$ cat config.mk
export PLATFORM = asap7
export DESIGN_NAME = sdram_stage_monitor_flat
export DESIGN_NICKNAME = d
export VERILOG_FILES = /design/src/rtl/sdram_stage_monitor_pkg.sv /design/src/rtl/sdram_stage_monitor_if.sv /design/src/rtl/sdram_stage_monitor_window_order_check.sv /design/src/rtl/sdram_stage_monitor.sv /design/src/flat_wrapper.sv
export SDC_FILE = /design/constraint.sdc
export NUM_CORES = 1
export LEC_CHECK = 0
export ABC_CLOCK_PERIOD_IN_PS = 269
export BUFFER_PORTS_ARGS = -buffer_cell BUFx4_ASAP7_75t_R
export CAP_MARGIN = 10
export CORE_UTILIZATION = 57
export CORNER = BC
export CTS_CLUSTER_DIAMETER = 40
export DETAILED_ROUTE_END_ITERATION = 8
export GPL_ROUTABILITY_DRIVEN = 0
export PLACE_DENSITY = 0.9
export SETUP_SLACK_MARGIN = 30.0
export SYNTH_ARGS = -nofsm -noshare
export SYNTH_HDL_FRONTEND = slang
export SYNTH_SLANG_ARGS = --single-unit
$ cat constraint.sdc
# times in ps, capacitances in fF
create_clock -name clk -period 269 [get_ports clk]
set_clock_uncertainty 20 [all_clocks]
set_input_delay 13.45 -clock clk [delete_from_list [all_inputs] [get_ports clk]]
set_output_delay 13.45 -clock clk [all_outputs]
set_load 0.5 [all_outputs]
$ cat src/rtl/sdram_stage_monitor_pkg.sv
// sdram_mon_pkg: op codes, error causes and default stage windows shared by the
// SDRAM stage monitor, its interface and its window checker.
package sdram_mon_pkg;
   typedef enum logic [1:0] {IDLE = 2'd0, WRITE = 2'd1, READ = 2'd2, REFR = 2'd3} op_t;
   typedef enum logic [2:0] {ERR_NONE = 3'd0, ERR_ORDER = 3'd1, ERR_TIMEOUT = 3'd2, ERR_RANGE = 3'd3} err_t;
   typedef enum logic {S_IDLE = 1'b0, S_TRACK = 1'b1} mon_state_t;
   localparam int DEF_STATE_W  = 5;
   localparam int DEF_N_STATES = 32;
   localparam int DEF_WR_LO    = 24;
   localparam int DEF_WR_HI    = 27;
   localparam int DEF_RD_LO    = 16;
   localparam int DEF_RD_HI    = 20;
   localparam int DEF_RF_LO    = 1;
   localparam int DEF_RF_HI    = 4;
   localparam int DEF_TIMEOUT  = 63;
   localparam int DEF_LAT_W    = 8;
endpackage

$ cat src/rtl/sdram_stage_monitor_if.sv
// sdram_stage_monitor_if: request inputs and status outputs of the stage monitor.
interface sdram_stage_monitor_if
   import sdram_mon_pkg::*;
#(
   parameter int STATE_W  = DEF_STATE_W,
   parameter int N_STATES = DEF_N_STATES,
   parameter int LAT_W    = DEF_LAT_W
);
   logic                op_start;
   logic [1:0]          op_type;
   logic [STATE_W-1:0]  lft_state;
   logic                in_use;
   logic                done;
   logic                bad;
   logic                interrupted;
   logic                err_sticky;
   logic [2:0]          err_code;
   logic [N_STATES-1:0] events;
   logic [LAT_W-1:0]    last_latency;
   logic [15:0]         op_count;
   modport master (
      output op_start, op_type, lft_state,
      input  in_use, done, bad, interrupted, err_sticky, err_code, events, last_latency, op_count
   );
   modport slave (
      input  op_start, op_type, lft_state,
      output in_use, done, bad, interrupted, err_sticky, err_code, events, last_latency, op_count
   );
endinterface

$ cat src/rtl/sdram_stage_monitor_window_order_check.sv
// window_order_check: in-order coverage of one inclusive stage window [LO,HI];
// a stage is out of order when it is missing while a later stage was already seen.
module window_order_check
   import sdram_mon_pkg::*;
#(
   parameter int N  = DEF_N_STATES,
   parameter int LO = DEF_WR_LO,
   parameter int HI = DEF_WR_HI
) (
   input  logic [N-1:0] events,
   output logic         order_bad,
   output logic         complete,
   output logic         started
);
   logic later;
   always_comb begin
      order_bad = 1'b0;
      later = 1'b0;
      for (int i = HI; i >= LO; i--) begin
         order_bad = order_bad | (!events[i] & later);
         later = later | events[i];
      end
      complete = &events[HI:LO];
      started = events[LO];
   end
endmodule

$ cat src/rtl/sdram_stage_monitor.sv
// sdram_stage_monitor: tracks controller states visited during one host op, checks
// stage order, detects completion/refresh interruption/timeout and reports latency.
module sdram_stage_monitor
   import sdram_mon_pkg::*;
#(
   parameter int STATE_W  = DEF_STATE_W,
   parameter int N_STATES = DEF_N_STATES,
   parameter int WR_LO    = DEF_WR_LO,
   parameter int WR_HI    = DEF_WR_HI,
   parameter int RD_LO    = DEF_RD_LO,
   parameter int RD_HI    = DEF_RD_HI,
   parameter int RF_LO    = DEF_RF_LO,
   parameter int RF_HI    = DEF_RF_HI,
   parameter int TIMEOUT  = DEF_TIMEOUT,
   parameter int LAT_W    = DEF_LAT_W
) (
   input logic clk,
   input logic rst_n,
   sdram_stage_monitor_if.slave mon
);
   mon_state_t          state_q, state_d;
   op_t                 cur_op_q, cur_op_d;
   err_t                err_code_q, err_code_d;
   logic [LAT_W-1:0]    lat_ctr_q, lat_ctr_d, last_latency_q, last_latency_d;
   logic [N_STATES-1:0] events_q, events_d;
   logic [15:0]         op_count_q, op_count_d;
   logic                interrupted_q, interrupted_d, err_sticky_q, err_sticky_d;
   logic                wr_bad, wr_complete, wr_started, rd_bad, rd_complete, rd_started;
   logic                in_use, sel_bad, sel_complete, sel_started, rf_any, done, range_err, timeout;

   window_order_check #(.N(N_STATES), .LO(WR_LO), .HI(WR_HI)) u_wr (
      .events(events_q), .order_bad(wr_bad), .complete(wr_complete), .started(wr_started)
   );
   window_order_check #(.N(N_STATES), .LO(RD_LO), .HI(RD_HI)) u_rd (
      .events(events_q), .order_bad(rd_bad), .complete(rd_complete), .started(rd_started)
   );

   // REFR and IDLE have no stage window: they finish only through the refresh tail state
   always_comb begin
      in_use = state_q == S_TRACK;
      sel_bad = cur_op_q == WRITE ? wr_bad : cur_op_q == READ ? rd_bad : 1'b0;
      sel_complete = cur_op_q == WRITE ? wr_complete : cur_op_q == READ ? rd_complete : 1'b0;
      sel_started = cur_op_q == WRITE ? wr_started : cur_op_q == READ ? rd_started : 1'b0;
      rf_any = |events_q[RF_HI:RF_LO];
      done = in_use && (sel_complete || events_q[RF_HI]);
      range_err = in_use && !done && int'(mon.lft_state) >= N_STATES;
      timeout = in_use && !done && lat_ctr_q == LAT_W'(TIMEOUT);
   end

   always_comb begin
      state_d = state_q;
      cur_op_d = cur_op_q;
      lat_ctr_d = lat_ctr_q;
      events_d = events_q;
      last_latency_d = last_latency_q;
      op_count_d = op_count_q;
      interrupted_d = interrupted_q;
      err_sticky_d = err_sticky_q;
      err_code_d = err_code_q;
      if (!in_use) begin
         if (mon.op_start && mon.op_type != IDLE) begin
            state_d = S_TRACK;
            cur_op_d = op_t'(mon.op_type);
            lat_ctr_d = LAT_W'(1);
         end
      end else if (done) begin
         state_d = S_IDLE;
         events_d = '0;
         last_latency_d = lat_ctr_q;
         op_count_d = op_count_q + 16'd1;
         interrupted_d = 1'b0;
      end else if (timeout) begin
         state_d = S_IDLE;
         events_d = '0;
      end else begin
         for (int i = 0; i < N_STATES; i++)
            if (int'(mon.lft_state) == i) events_d[i] = 1'b1;
         lat_ctr_d = &lat_ctr_q ? lat_ctr_q : lat_ctr_q + 1'b1;
         interrupted_d = interrupted_q | (sel_started & !sel_complete & rf_any);
      end
      // only the first error cause is kept until reset
      if (!err_sticky_q && (sel_bad || range_err || timeout)) begin
         err_sticky_d = 1'b1;
         err_code_d = sel_bad ? ERR_ORDER : range_err ? ERR_RANGE : ERR_TIMEOUT;
      end
   end

   always_ff @(posedge clk) begin
      if (!rst_n) begin
         state_q <= S_IDLE;
         cur_op_q <= IDLE;
         lat_ctr_q <= '0;
         events_q <= '0;
         last_latency_q <= '0;
         op_count_q <= '0;
         interrupted_q <= 1'b0;
         err_sticky_q <= 1'b0;
         err_code_q <= ERR_NONE;
      end else begin
         state_q <= state_d;
         cur_op_q <= cur_op_d;
         lat_ctr_q <= lat_ctr_d;
         events_q <= events_d;
         last_latency_q <= last_latency_d;
         op_count_q <= op_count_d;
         interrupted_q <= interrupted_d;
         err_sticky_q <= err_sticky_d;
         err_code_q <= err_code_d;
      end
   end

   assign mon.in_use = in_use;
   assign mon.done = done;
   assign mon.bad = sel_bad;
   assign mon.interrupted = interrupted_q;
   assign mon.err_sticky = err_sticky_q;
   assign mon.err_code = err_code_q;
   assign mon.events = events_q;
   assign mon.last_latency = last_latency_q;
   assign mon.op_count = op_count_q;
endmodule

$ cat src/flat_wrapper.sv
// flat-port wrapper written by rule: the top's interface ports become plain ports
module sdram_stage_monitor_flat import sdram_mon_pkg::*;
#(
   parameter int STATE_W  = DEF_STATE_W,
   parameter int N_STATES = DEF_N_STATES,
   parameter int WR_LO    = DEF_WR_LO,
   parameter int WR_HI    = DEF_WR_HI,
   parameter int RD_LO    = DEF_RD_LO,
   parameter int RD_HI    = DEF_RD_HI,
   parameter int RF_LO    = DEF_RF_LO,
   parameter int RF_HI    = DEF_RF_HI,
   parameter int TIMEOUT  = DEF_TIMEOUT,
   parameter int LAT_W    = DEF_LAT_W
)
  (clk, rst_n, mon_op_start, mon_op_type, mon_lft_state, mon_in_use, mon_done, mon_bad, mon_interrupted, mon_err_sticky, mon_err_code, mon_events, mon_last_latency, mon_op_count);
  sdram_stage_monitor_if #(.STATE_W(STATE_W), .N_STATES(N_STATES), .LAT_W(LAT_W)) mon_i ();
  input logic clk;
  input logic rst_n;
  input wire logic [$bits(mon_i.op_start)-1:0] mon_op_start;
  input wire logic [$bits(mon_i.op_type)-1:0] mon_op_type;
  input wire logic [$bits(mon_i.lft_state)-1:0] mon_lft_state;
  output wire logic [$bits(mon_i.in_use)-1:0] mon_in_use;
  output wire logic [$bits(mon_i.done)-1:0] mon_done;
  output wire logic [$bits(mon_i.bad)-1:0] mon_bad;
  output wire logic [$bits(mon_i.interrupted)-1:0] mon_interrupted;
  output wire logic [$bits(mon_i.err_sticky)-1:0] mon_err_sticky;
  output wire logic [$bits(mon_i.err_code)-1:0] mon_err_code;
  output wire logic [$bits(mon_i.events)-1:0] mon_events;
  output wire logic [$bits(mon_i.last_latency)-1:0] mon_last_latency;
  output wire logic [$bits(mon_i.op_count)-1:0] mon_op_count;
  assign mon_i.op_start = mon_op_start;
  assign mon_i.op_type = mon_op_type;
  assign mon_i.lft_state = mon_lft_state;
  assign mon_in_use = mon_i.in_use;
  assign mon_done = mon_i.done;
  assign mon_bad = mon_i.bad;
  assign mon_interrupted = mon_i.interrupted;
  assign mon_err_sticky = mon_i.err_sticky;
  assign mon_err_code = mon_i.err_code;
  assign mon_events = mon_i.events;
  assign mon_last_latency = mon_i.last_latency;
  assign mon_op_count = mon_i.op_count;
  sdram_stage_monitor #(.STATE_W(STATE_W), .N_STATES(N_STATES), .WR_LO(WR_LO), .WR_HI(WR_HI), .RD_LO(RD_LO), .RD_HI(RD_HI), .RF_LO(RF_LO), .RF_HI(RF_HI), .TIMEOUT(TIMEOUT), .LAT_W(LAT_W)) u_core (.clk(clk), .rst_n(rst_n), .mon(mon_i));
endmodule
==> impl_results.md, run 1 <==
* Largest net degree at the start of global routing at 40
* First-pass GRT wire length at 1792 um
* Crit path max fanout at 31
* Post-synth top area cell: DFFHQNx1
* M4 wire length at 124 um
* Clock slew at reported path FFs at 29 ps
* Slew @ Worst Pin at 65.17 ps
* Final Total Pwr at 0.7992 mW
* Dpl cells at 550
* Relative slew slack at 79.63%
* Yosys cell types at 36
* Main synth FF type: DFFHQNx1
* Final wirelength at 1154 um
* Synthesis Warnings at 1
* Via Count at 4202
* Post-synth ARST share at 0%
* Initial Util at 58.33%
* DRC at 0
* Starting DRT DRC Count at 136
* #FFs+latches synth at 71
* CP Class: flip-flop to flip-flop
* Die span in y at 11.64 um
* Sequential area share after synthesis at 39.08%
* CTS tree: done
* Worst EP arrival at 259 ps
* Buffers plus inverters on the worst setup path at 2
* Antenna-violating nets left at 0
* Final Cycle Share at 88.40%
* End-of-flow core utilization at 72.91%
* Die W at 11.64 um
* M3 wire len at 601 um
* Via/cell ratio at 6.889
* Post-Syn Instances at 430
* Final hold viol count at 0
* Pwr dens at 12070 nW/um^2
* Wire length on M2 at 392 um
* CTS root buffer: BUFx2
* Area grow syn2layout at 24.99%
* Critical Path RT at 290 ps
* Setup slack, reg-to-reg at 31 ps
* Tot GR Track Use at 10.14%
* FMAX at 4.205 GHz
* Cell area after synthesis at 52.98 um^2
* Clock Path Buffers at 2
* Grt ovf at 0
* CP delay by family, top: simple AND/OR/NAND/NOR gates
* Hold WS at 1.771 ps
* Synth top area cells: DFFHQNx1 (39%), OA211x2 (8.1%), INVx1 (6.4%)
* Port Buffers at 72
* Num CTS Buffers at 9
* Mean Syn Cell Area at 0.1232 um^2
* Max-cap viol count at 0
* Worst-Skew Late Latency at 49 ps
* Peak supply drop at 0.007033 V
* Leak at 46.70 nW
* Max-slew violation count at 0
* Slowest CP cell: DFFHQNx1
* Core area at 90.83 um^2
* DIE AREA at 135.5 um^2
* Syn nets at 440
* Critical Path Source Type: flip-flop
* Worst-path cell chain: OR4x1 > OR3x2 > AO31x2 > BUFx3 > BUFx10 > OAI21x1 > OA211x2
* CP Capture Type: flip-flop
* Fraction of layout cells with a size suffix above 1 at 44.81%
* Nets at 545
* I/O pins at 74
* Hold Crit Class: input port to flip-flop
* Clock sinks at 71
* Post-synth top area share at 39.08%
* Max incr delay on CP at 47 ps
* Row count at 35
* Ant diodes at 0
* Setup TNS Final at 0 ps
* Router iterations before antenna repair at 4
* Final worst path period need at 237.8 ps
* Vias in the first global route at 3808
* Endpoints failing setup at 0
* HPWL Detailed at 773.4 um
* Wirelength per Cell at 1.892 um
* Status: complete, no violations
* Fillers at 405
* Non-filler cells, final at 610
* RSZ-0062 raised after global routing: no
* H-tree depth at 3
-- cells by family after synthesis --
kind of cell           share of synthesized area, %
AO/OA/AOI/OAI                                 25.81
buffers and inverters                         11.81
other                                       0.08255
AND/OR/NAND/NOR                               22.92
XOR/XNOR                                     0.3027
flip-flops                                    39.08
-- cells in the mapped netlist (2+ instances only) --
cell type / number
AND4x1: 8
NOR2x1: 28
OR4x1: 18
OA21x2: 30
OR5x1: 5
AO31x2: 2
OR3x1: 14
OAI21x1: 13
OA31x2: 2
AND2x2: 8
AO21x1: 24
INVx1: 77
DFFHQNx1: 71
BUFx4f: 2
OR2x2: 12
OA211x2: 37
BUFx2: 21
BUFx3: 7
NOR3x1: 5
AO22x1: 2
AOI211x1: 4
AOI21x1: 3
NAND2x1: 17
AND3x1: 8
-- final timing paths --
path,from,endpoint,cells past startpoint
max,u_core.mon.events[19],u_core.mon.op_count[10],7
min,mon_lft_state[1],u_core.mon.events[17],5
max reg2reg,u_core.mon.events[19],u_core.mon.op_count[10],7
min reg2reg,u_core.mon.err_code[1],u_core.mon.err_code[1],1
-- worst min-delay path, stage by stage --
cell    delay (ps)
BUFx2           10
BUFx4           19
OR4x1           18
OA21x2          17
NOR2x1           6
-- cell type report --
| class | count | area (um^2) | share of cell area (%) |
|---|---|---|---|
| Sequential cell | 71 | 20.75 | 31.33 |
| Inverter | 78 | 3.470 | 5.240 |
| Tie cell | 1 | 0.04374 | 0.06605 |
| Clock buffer | 12 | 1.604 | 2.422 |
| Multi-Input combinational cell | 249 | 26.23 | 39.61 |
| Clock inverter | 4 | 0.3791 | 0.5724 |
| Timing Repair Buffer | 125 | 11.71 | 17.68 |
| Tap cell | 70 | 2.041 | 3.082 |
-- sequential cells by signal (all words and copies together) (netlist names) --
register,flops
u_core.cur_op_q,2
u_core.lat_ctr_q,8
u_core.mon.err_code,2
u_core.mon.err_sticky,1
u_core.mon.events,32
u_core.mon.in_use,1
u_core.mon.interrupted,1
u_core.mon.last_latency,8
u_core.mon.op_count,16
-- timing repair --
| action | 4_1_cts | 5_1_grt |
|---|---|---|
| endpoints found under the setup margin | 8 | 40 |
| resized for setup | 4 | 3 |
| pin swaps | 3 | 6 |
| endpoints found under the hold margin | 46 | 0 |
| hold buffers | 28 | 0 |
| cloned | 0 | 1 |
| setup buffers | 6 | 9 |
-- metal layers --
metal	vias up	share of wire [%]	GRT usage [%]
M1	1666	-	-
M2	2204	34	21.62
M3	286	52	21.26
M4	46	11	2.956
M5	0	3.1	3.459
M7	-	0	0
M6	0	0	0
-- report_power, final --
part           internal, mW  switching (mW)
clock                 0.160           0.163
sequential            0.401         0.00558
combinational        0.0314          0.0387
total                 0.592           0.207
-- stage by stage --
stage	instance area, um^2	setup WS (ps)
2_1_floorplan	52.98	52.09
3_3_place_gp	60.52	28.16
3_5_place_dp	60.52	26.81
4_1_cts	65.13	30.86
5_1_grt	66.22	27.43
6_report	66.22	31.21
-- layout by cell type, fill, tap and decap left out, types with 5 or more instances in the layout --
cell | Yosys | layout
AO21x1 | 24 | 24
INVx1 | 77 | 77
OA211x2 | 37 | 37
OA21x2 | 30 | 30
NOR2x1 | 28 | 28
AND2x2 | 8 | 8
AND3x1 | 8 | 8
BUFx3 | 7 | 24
OR3x1 | 14 | 14
DFFHQNx1 | 71 | 68
BUFx4 | 0 | 71
OR5x1 | 5 | 5
AND4x1 | 8 | 9
NAND2x1 | 17 | 17
BUFx2 | 21 | 38
OR4x1 | 18 | 18
OAI21x1 | 13 | 13
OR2x2 | 12 | 12
(Power assumes the default switching activity.)
==> run 2, diff against run 1 <==
- CORE_MARGIN: default -> 2
- CORE_UTILIZATION: 57 -> 58
- CTS_BUF_LIST: default -> BUFx2_ASAP7_75t_R
- PLACE_DENSITY: 0.9 -> 0.91
==> impl_results.md, run 2 (same netlist as run 1, synthesis figures left out) <==
* Status: complete, no violations
* Largest net degree at the start of global routing at 40
* Final worst path period need at 236.0 ps
* Worst-Skew Late Latency at 47 ps
* H-tree depth at 3
* Max-slew violation count at 0
* CP Capture Type: flip-flop
* Endpoints failing setup at 0
* Vias in the first global route at 3915
* I/O pins at 74
* CTS tree: done
* Most frequent cells in the layout: INVx1 (77), BUFx4 (72), DFFHQNx1 (70)
* Max-cap viol count at 0
* CP delay by family, top: simple AND/OR/NAND/NOR gates
* CP most frequent cell: OA211x2
* Port Buffers at 72
* Peak supply drop at 0.003329 V
* FMAX at 4.238 GHz
* Antenna-violating nets left at 0
* Commonest non-fill, non-tap cell in the layout: INVx1
* Initial Util at 60.73%
* Wirelength per Cell at 1.990 um
* Final wirelength at 1200 um
* Slowest CP cell: DFFHQNx1
* M3 usage at 16.60%
* Final Total Pwr at 0.6832 mW
* Via/cell ratio at 7.063
* Slew @ Worst Pin at 66.84 ps
* HPWL Detailed at 873 um
* Area grow syn2layout at 22.21%
* DIE AREA at 183.8 um^2
* First-pass GRT wire length at 1924 um
* Relative slew slack at 79.11%
* Clock slew at reported path FFs at 29 ps
* Leak at 44.93 nW
* CP Class: flip-flop to flip-flop
* Sw frac at 28.33%
* Router iterations before antenna repair at 4
* Grt ovf at 0
* Pwr dens at 10550 nW/um^2
* Fraction of layout cells with a size suffix above 1 at 43.93%
* Clock sinks at 71
* Nets at 541
* Buffers plus inverters on the worst setup path at 2
* Tot GR Track Use at 8.014%
* Internal Power at 0.4896 mW
* Clock share of power at 30.3%
* Crit path max fanout at 21
* Worst EP arrival at 256 ps
* End-of-flow core utilization at 74.21%
* Via Count at 4259
* Max incr delay on CP at 52 ps
* GRT M4 Usage at 4.107%
* Clock Path Buffers at 2
* Critical Path Source Type: flip-flop
* Max reg flops at 32
* Core area at 87.25 um^2
* Grt M2 use at 16.21%
* DRC at 0
* Fillers at 407
* Worst-path cell chain: INVx1 > OR3x1 > BUFx3 > AND4x2 > OA211x2 > OA211x2
* GR peak layer: M3
* Final hold viol count at 0
* Starting DRT DRC Count at 145
* Comb power frac at 10.4%
* CTS root buffer: BUFx2
* Critical Path RT at 289 ps
* Die span in y at 13.56 um
* Ant diodes at 0
* NetSw at 0.1936 mW
* Hold Crit Class: input port to flip-flop
* Num CTS Buffers at 9
* Row count at 34
* Seq pwr share at 59.3%
* Final Cycle Share at 87.72%
* RSZ-0062 raised after global routing: yes
* Die W at 13.56 um
* Setup TNS Final at 0 ps
## run 2: final cells by class
type / count / area [um^2] / share of cell area, %
Multi-Input combinational cell: 248 / 26.00 / 40.15
Sequential cell: 71 / 20.72 / 32.00
Timing Repair Buffer: 122 / 11.42 / 17.63
Inverter: 78 / 3.470 / 5.359
Tap cell: 68 / 1.983 / 3.062
Clock buffer: 9 / 0.6561 / 1.013
Clock inverter: 6 / 0.4666 / 0.7206
Tie cell: 1 / 0.04374 / 0.06755
## run 2: worst paths after layout
check	from	to	slack, ps	cells past startpoint
setup / recovery	u_core.cur_op_q[1]	u_core.lat_ctr_q[7]	33	6
hold / removal	mon_lft_state[1]	u_core.mon.events[16]	2	5
setup reg to reg	u_core.cur_op_q[1]	u_core.lat_ctr_q[7]	33	6
hold reg to reg	u_core.mon.err_code[1]	u_core.mon.err_code[1]	21	1
## run 2: layer usage
| metal | share of wire [%] | wire length [um] |
|---|---|---|
| M7 | 0 | 0 |
| M6 | 0 | 0 |
| M5 | 3.2 | 38 |
| M4 | 13 | 160 |
| M3 | 50 | 600 |
| M2 | 33 | 399 |
## run 2: power by group through the flow
stage	clock [mW]	sequential, mW	combinational (mW)
2_1_floorplan	0	0.419	0.0499
3_3_place_gp	0	0.421	0.0596
3_5_place_dp	0	0.421	0.0604
4_1_cts	0.208	0.405	0.0701
5_1_grt	0.220	0.406	0.0740
6_report	0.207	0.405	0.0713
## run 2: metrics by stage
step	instances	setup slack (ps)	instance area, um^2	hold slack (ps)
2_1_floorplan	430	52.09	52.98	8.278
3_3_place_gp	552	30.54	60.81	19.08
3_5_place_dp	552	28.62	60.81	19.44
4_1_cts	602	30.19	64.62	0.1856
5_1_grt	603	27.54	64.75	0.8110
6_report	603	33.05	64.75	2.065
## run 2: timing repair
action / CTS / global route
setup endpoints to repair: 2 / 13
hold buffers: 26 / 1
hold endpoints to repair: 46 / 1
pin swaps: 3 / 0
gates resized for setup: 0 / 3
setup buffers: 9 / 0
## run 2: tightest hold or removal path: cells and delay by family
family                 cells  cell delay, ps
AOI/OAI and AO/OA          1              16
and+or+nand+nor            2              22
buffers and inverters      2              30
==> run 3, diff against run 2 <==
- ABC_AREA: default -> 1
- CORE_ASPECT_RATIO: default -> 1.2
==> impl_results.md, run 3 <==
* Fillers at 454
* Via Count at 4094
* Clock slew at reported path FFs at 26 ps
* H-tree depth at 3
* Wirelength per Cell at 1.825 um
* Initial Util at 59.91%
* Tot GR Track Use at 7.338%
* HPWL Detailed at 856.1 um
* Num CTS Buffers at 9
* Worst-Skew Late Latency at 47 ps
* Post-synth top area cell: DFFHQNx1
* Core area at 93.82 um^2
* CP Capture Type: flip-flop
* Clock sinks at 71
* M4 wire length at 113 um
* CP most frequent cell: BUFx3
* Antenna-violating nets left at 0
* I/O pins at 74
* Router iterations before antenna repair at 3
* Synthesis Warnings at 1
* Final Total Pwr at 0.6935 mW
* Seq pwr share at 58.3%
* FF+latch area at 20.70 um^2
* Critical Path RT at 288 ps
* Max reg flops at 32
* CP Class: flip-flop to flip-flop
* Synth top area cells: DFFHQNx1 (37%), OA21x2 (10%), NOR3x1 (10%)
* Hold Crit Class: input port to flip-flop
* Ant diodes at 0
* Post-synth top area share at 36.84%
* Most frequent cells in the layout: INVx1 (77), BUFx4 (72), DFFHQNx1 (71)
* Pwr dens at 10080 nW/um^2
* Worst EP arrival at 256 ps
* Area grow syn2layout at 22.41%
* Yosys cell types at 25
* Comb power frac at 12.1%
* Slowest CP cell: DFFHQNx1
* Commonest non-fill, non-tap cell in the layout: INVx1
* Final hold viol count at 0
* Vias in the first global route at 3821
* Setup TNS Final at 0 ps
* Sw frac at 28.91%
* Main synth FF type: DFFHQNx1
* Internal Power at 0.4930 mW
* Most numerous cell in the Yosys netlist: INVx1
* Endpoints failing setup at 0
* Grt ovf at 0
* Max-cap viol count at 0
* Clock share of power at 29.6%
* DRC at 0
* Post-synth ARST share at 0%
* Slew @ Worst Pin at 89.25 ps
* DIE AREA at 192.0 um^2
* Peak supply drop at 0.003264 V
* Final wirelength at 1157 um
* Sequential area share after synthesis at 36.84%
* Most frequent cells after synthesis: INVx1 (78), DFFHQNx1 (71), OA21x2 (57)
* Starting DRT DRC Count at 118
* Largest net degree at the start of global routing at 33
* Fraction of layout cells with a size suffix above 1 at 37.95%
* Row count at 39
* Cell area after synthesis at 56.21 um^2
* Final Cycle Share at 88.14%
* FMAX at 4.218 GHz
* Relative slew slack at 72.11%
* Multi-input gate area at 29.87 um^2
* RSZ-0062 raised after global routing: yes
* Port Buffers at 72
* Post-Syn Instances at 451
* Post-Place Setup Slack at 17.18 ps
* Via/cell ratio at 6.457
* #FFs+latches synth at 71
* Mean Syn Cell Area at 0.1246 um^2
* Max-slew violation count at 0
* Final worst path period need at 237.1 ps
* Worst-path cell chain: BUFx3 > NOR2x2 > NAND2x1 > NOR2x1 > NOR3x2 > NOR2x2 > BUFx3 > BUFx3 > NOR2x1 > AO21x1 > AND2x2
* Crit path max fanout at 13
* Nets at 561
* Clock Path Buffers at 2
* Leak at 45.05 nW
* First-pass GRT wire length at 1845 um
* Status: complete, no violations
* Die span in y at 14.78 um
* Die W at 12.99 um
* Max incr delay on CP at 45 ps
* CTS root buffer: BUFx2
* Critical Path Source Type: flip-flop
* Wire length on M2 at 410 um
* Post-route setup slack at 31.92 ps
* M3 wire len at 592 um
* Syn nets at 461
* CTS tree: done
* NetSw at 0.2005 mW
-- run 3: cell types whose count changed in the layout (fill, tap and decap cells not counted), moves of 12 or more --
cell	change
OR3x1	-12
OA211x2	-37
AOI21x1	+22
OA21x2	+27
AO21x1	-12
NOR3x1	+30
NAND2x1	+22
-- run 3: layout make-up --
cell class	count	share of cell area [%]
clock buffers	9	0.9536
inverters	83	5.425
repair buffers	113	16.04
clock inverters	7	0.6993
multi-input cells	272	43.42
tie cells	1	0.06357
well taps	78	3.306
flip-flops and latches	71	30.09
-- run 3: path summary, 6_finish.rpt --
| check | start | endpoint | slack [ps] | depth (start not counted) |
|---|---|---|---|---|
| worst max-delay path | u_core.cur_op_q[1] | u_core.mon.op_count[5] | 32 | 11 |
| worst min register to register | u_core.lat_ctr_q[7] | u_core.lat_ctr_q[7] | 17 | 1 |
| worst max register to register | u_core.cur_op_q[1] | u_core.mon.op_count[5] | 32 | 11 |
| worst min-delay path | mon_op_type[1] | u_core.cur_op_q[1] | 2 | 5 |
-- run 3: metrics by stage --
step / hold slack, ps / cells / util [%] / instance area [um^2]
floorplan: -0.9785 / 451 / - / 56.21
global placement: 16.08 / 584 / 68.89 / 64.63
detailed placement: 16.43 / 584 / 68.89 / 64.63
CTS: 0.4557 / 626 / 72.40 / 67.93
global route: 0.8573 / 634 / 73.33 / 68.80
finish: 2.142 / 634 / 73.33 / 68.80
-- run 3: cell families after synthesis --
logic type	count (synthesis)	synth area share (%)
AO/OA/AOI/OAI	109	20.73
flip-flops	71	36.84
AND/OR/NAND/NOR	158	30.89
XOR/XNOR	5	1.427
other	1	0.07782
buffers and inverters	107	10.04
-- run 3: timing repair --
action | 4_1_cts | 5_1_grt
resized for setup | 5 | 6
pin swaps | 4 | 4
cloned | 0 | 1
setup endpoints to repair | 18 | 62
hold endpoints to repair | 56 | 1
hold buffers | 20 | 1
setup buffers | 6 | 6
-- run 3: critical path, delay by kind of cell, from the launching register on --
kind / cells / cell delay [ps]
AND/OR/NAND/NOR: 7 / 84
buffers and inverters: 3 / 65
flip-flops: 1 / 45
AO/OA/AOI/OAI: 1 / 13
-- run 3: power by group through the flow --
| stage | clock network, mW | registers, mW | logic, mW |
|---|---|---|---|
| 5_1_grt | 0.218 | 0.405 | 0.0871 |
| 6_report | 0.205 | 0.405 | 0.0838 |
| 2_1_floorplan | 0 | 0.421 | 0.0585 |
| 3_5_place_dp | 0 | 0.421 | 0.0713 |
| 4_1_cts | 0.207 | 0.405 | 0.0812 |
| 3_3_place_gp | 0 | 0.421 | 0.0706 |
-- run 3: routing by layer --
| layer | vias up | share of wire [%] | global-route usage, % |
|---|---|---|---|
| M7 | - | 0 | 0 |
| M3 | 203 | 51 | 15.32 |
| M5 | 0 | 3.5 | 2.267 |
| M1 | 1655 | - | - |
| M4 | 43 | 9.8 | 2.928 |
| M2 | 2193 | 35 | 15.12 |
| M6 | 0 | 0 | 0 |
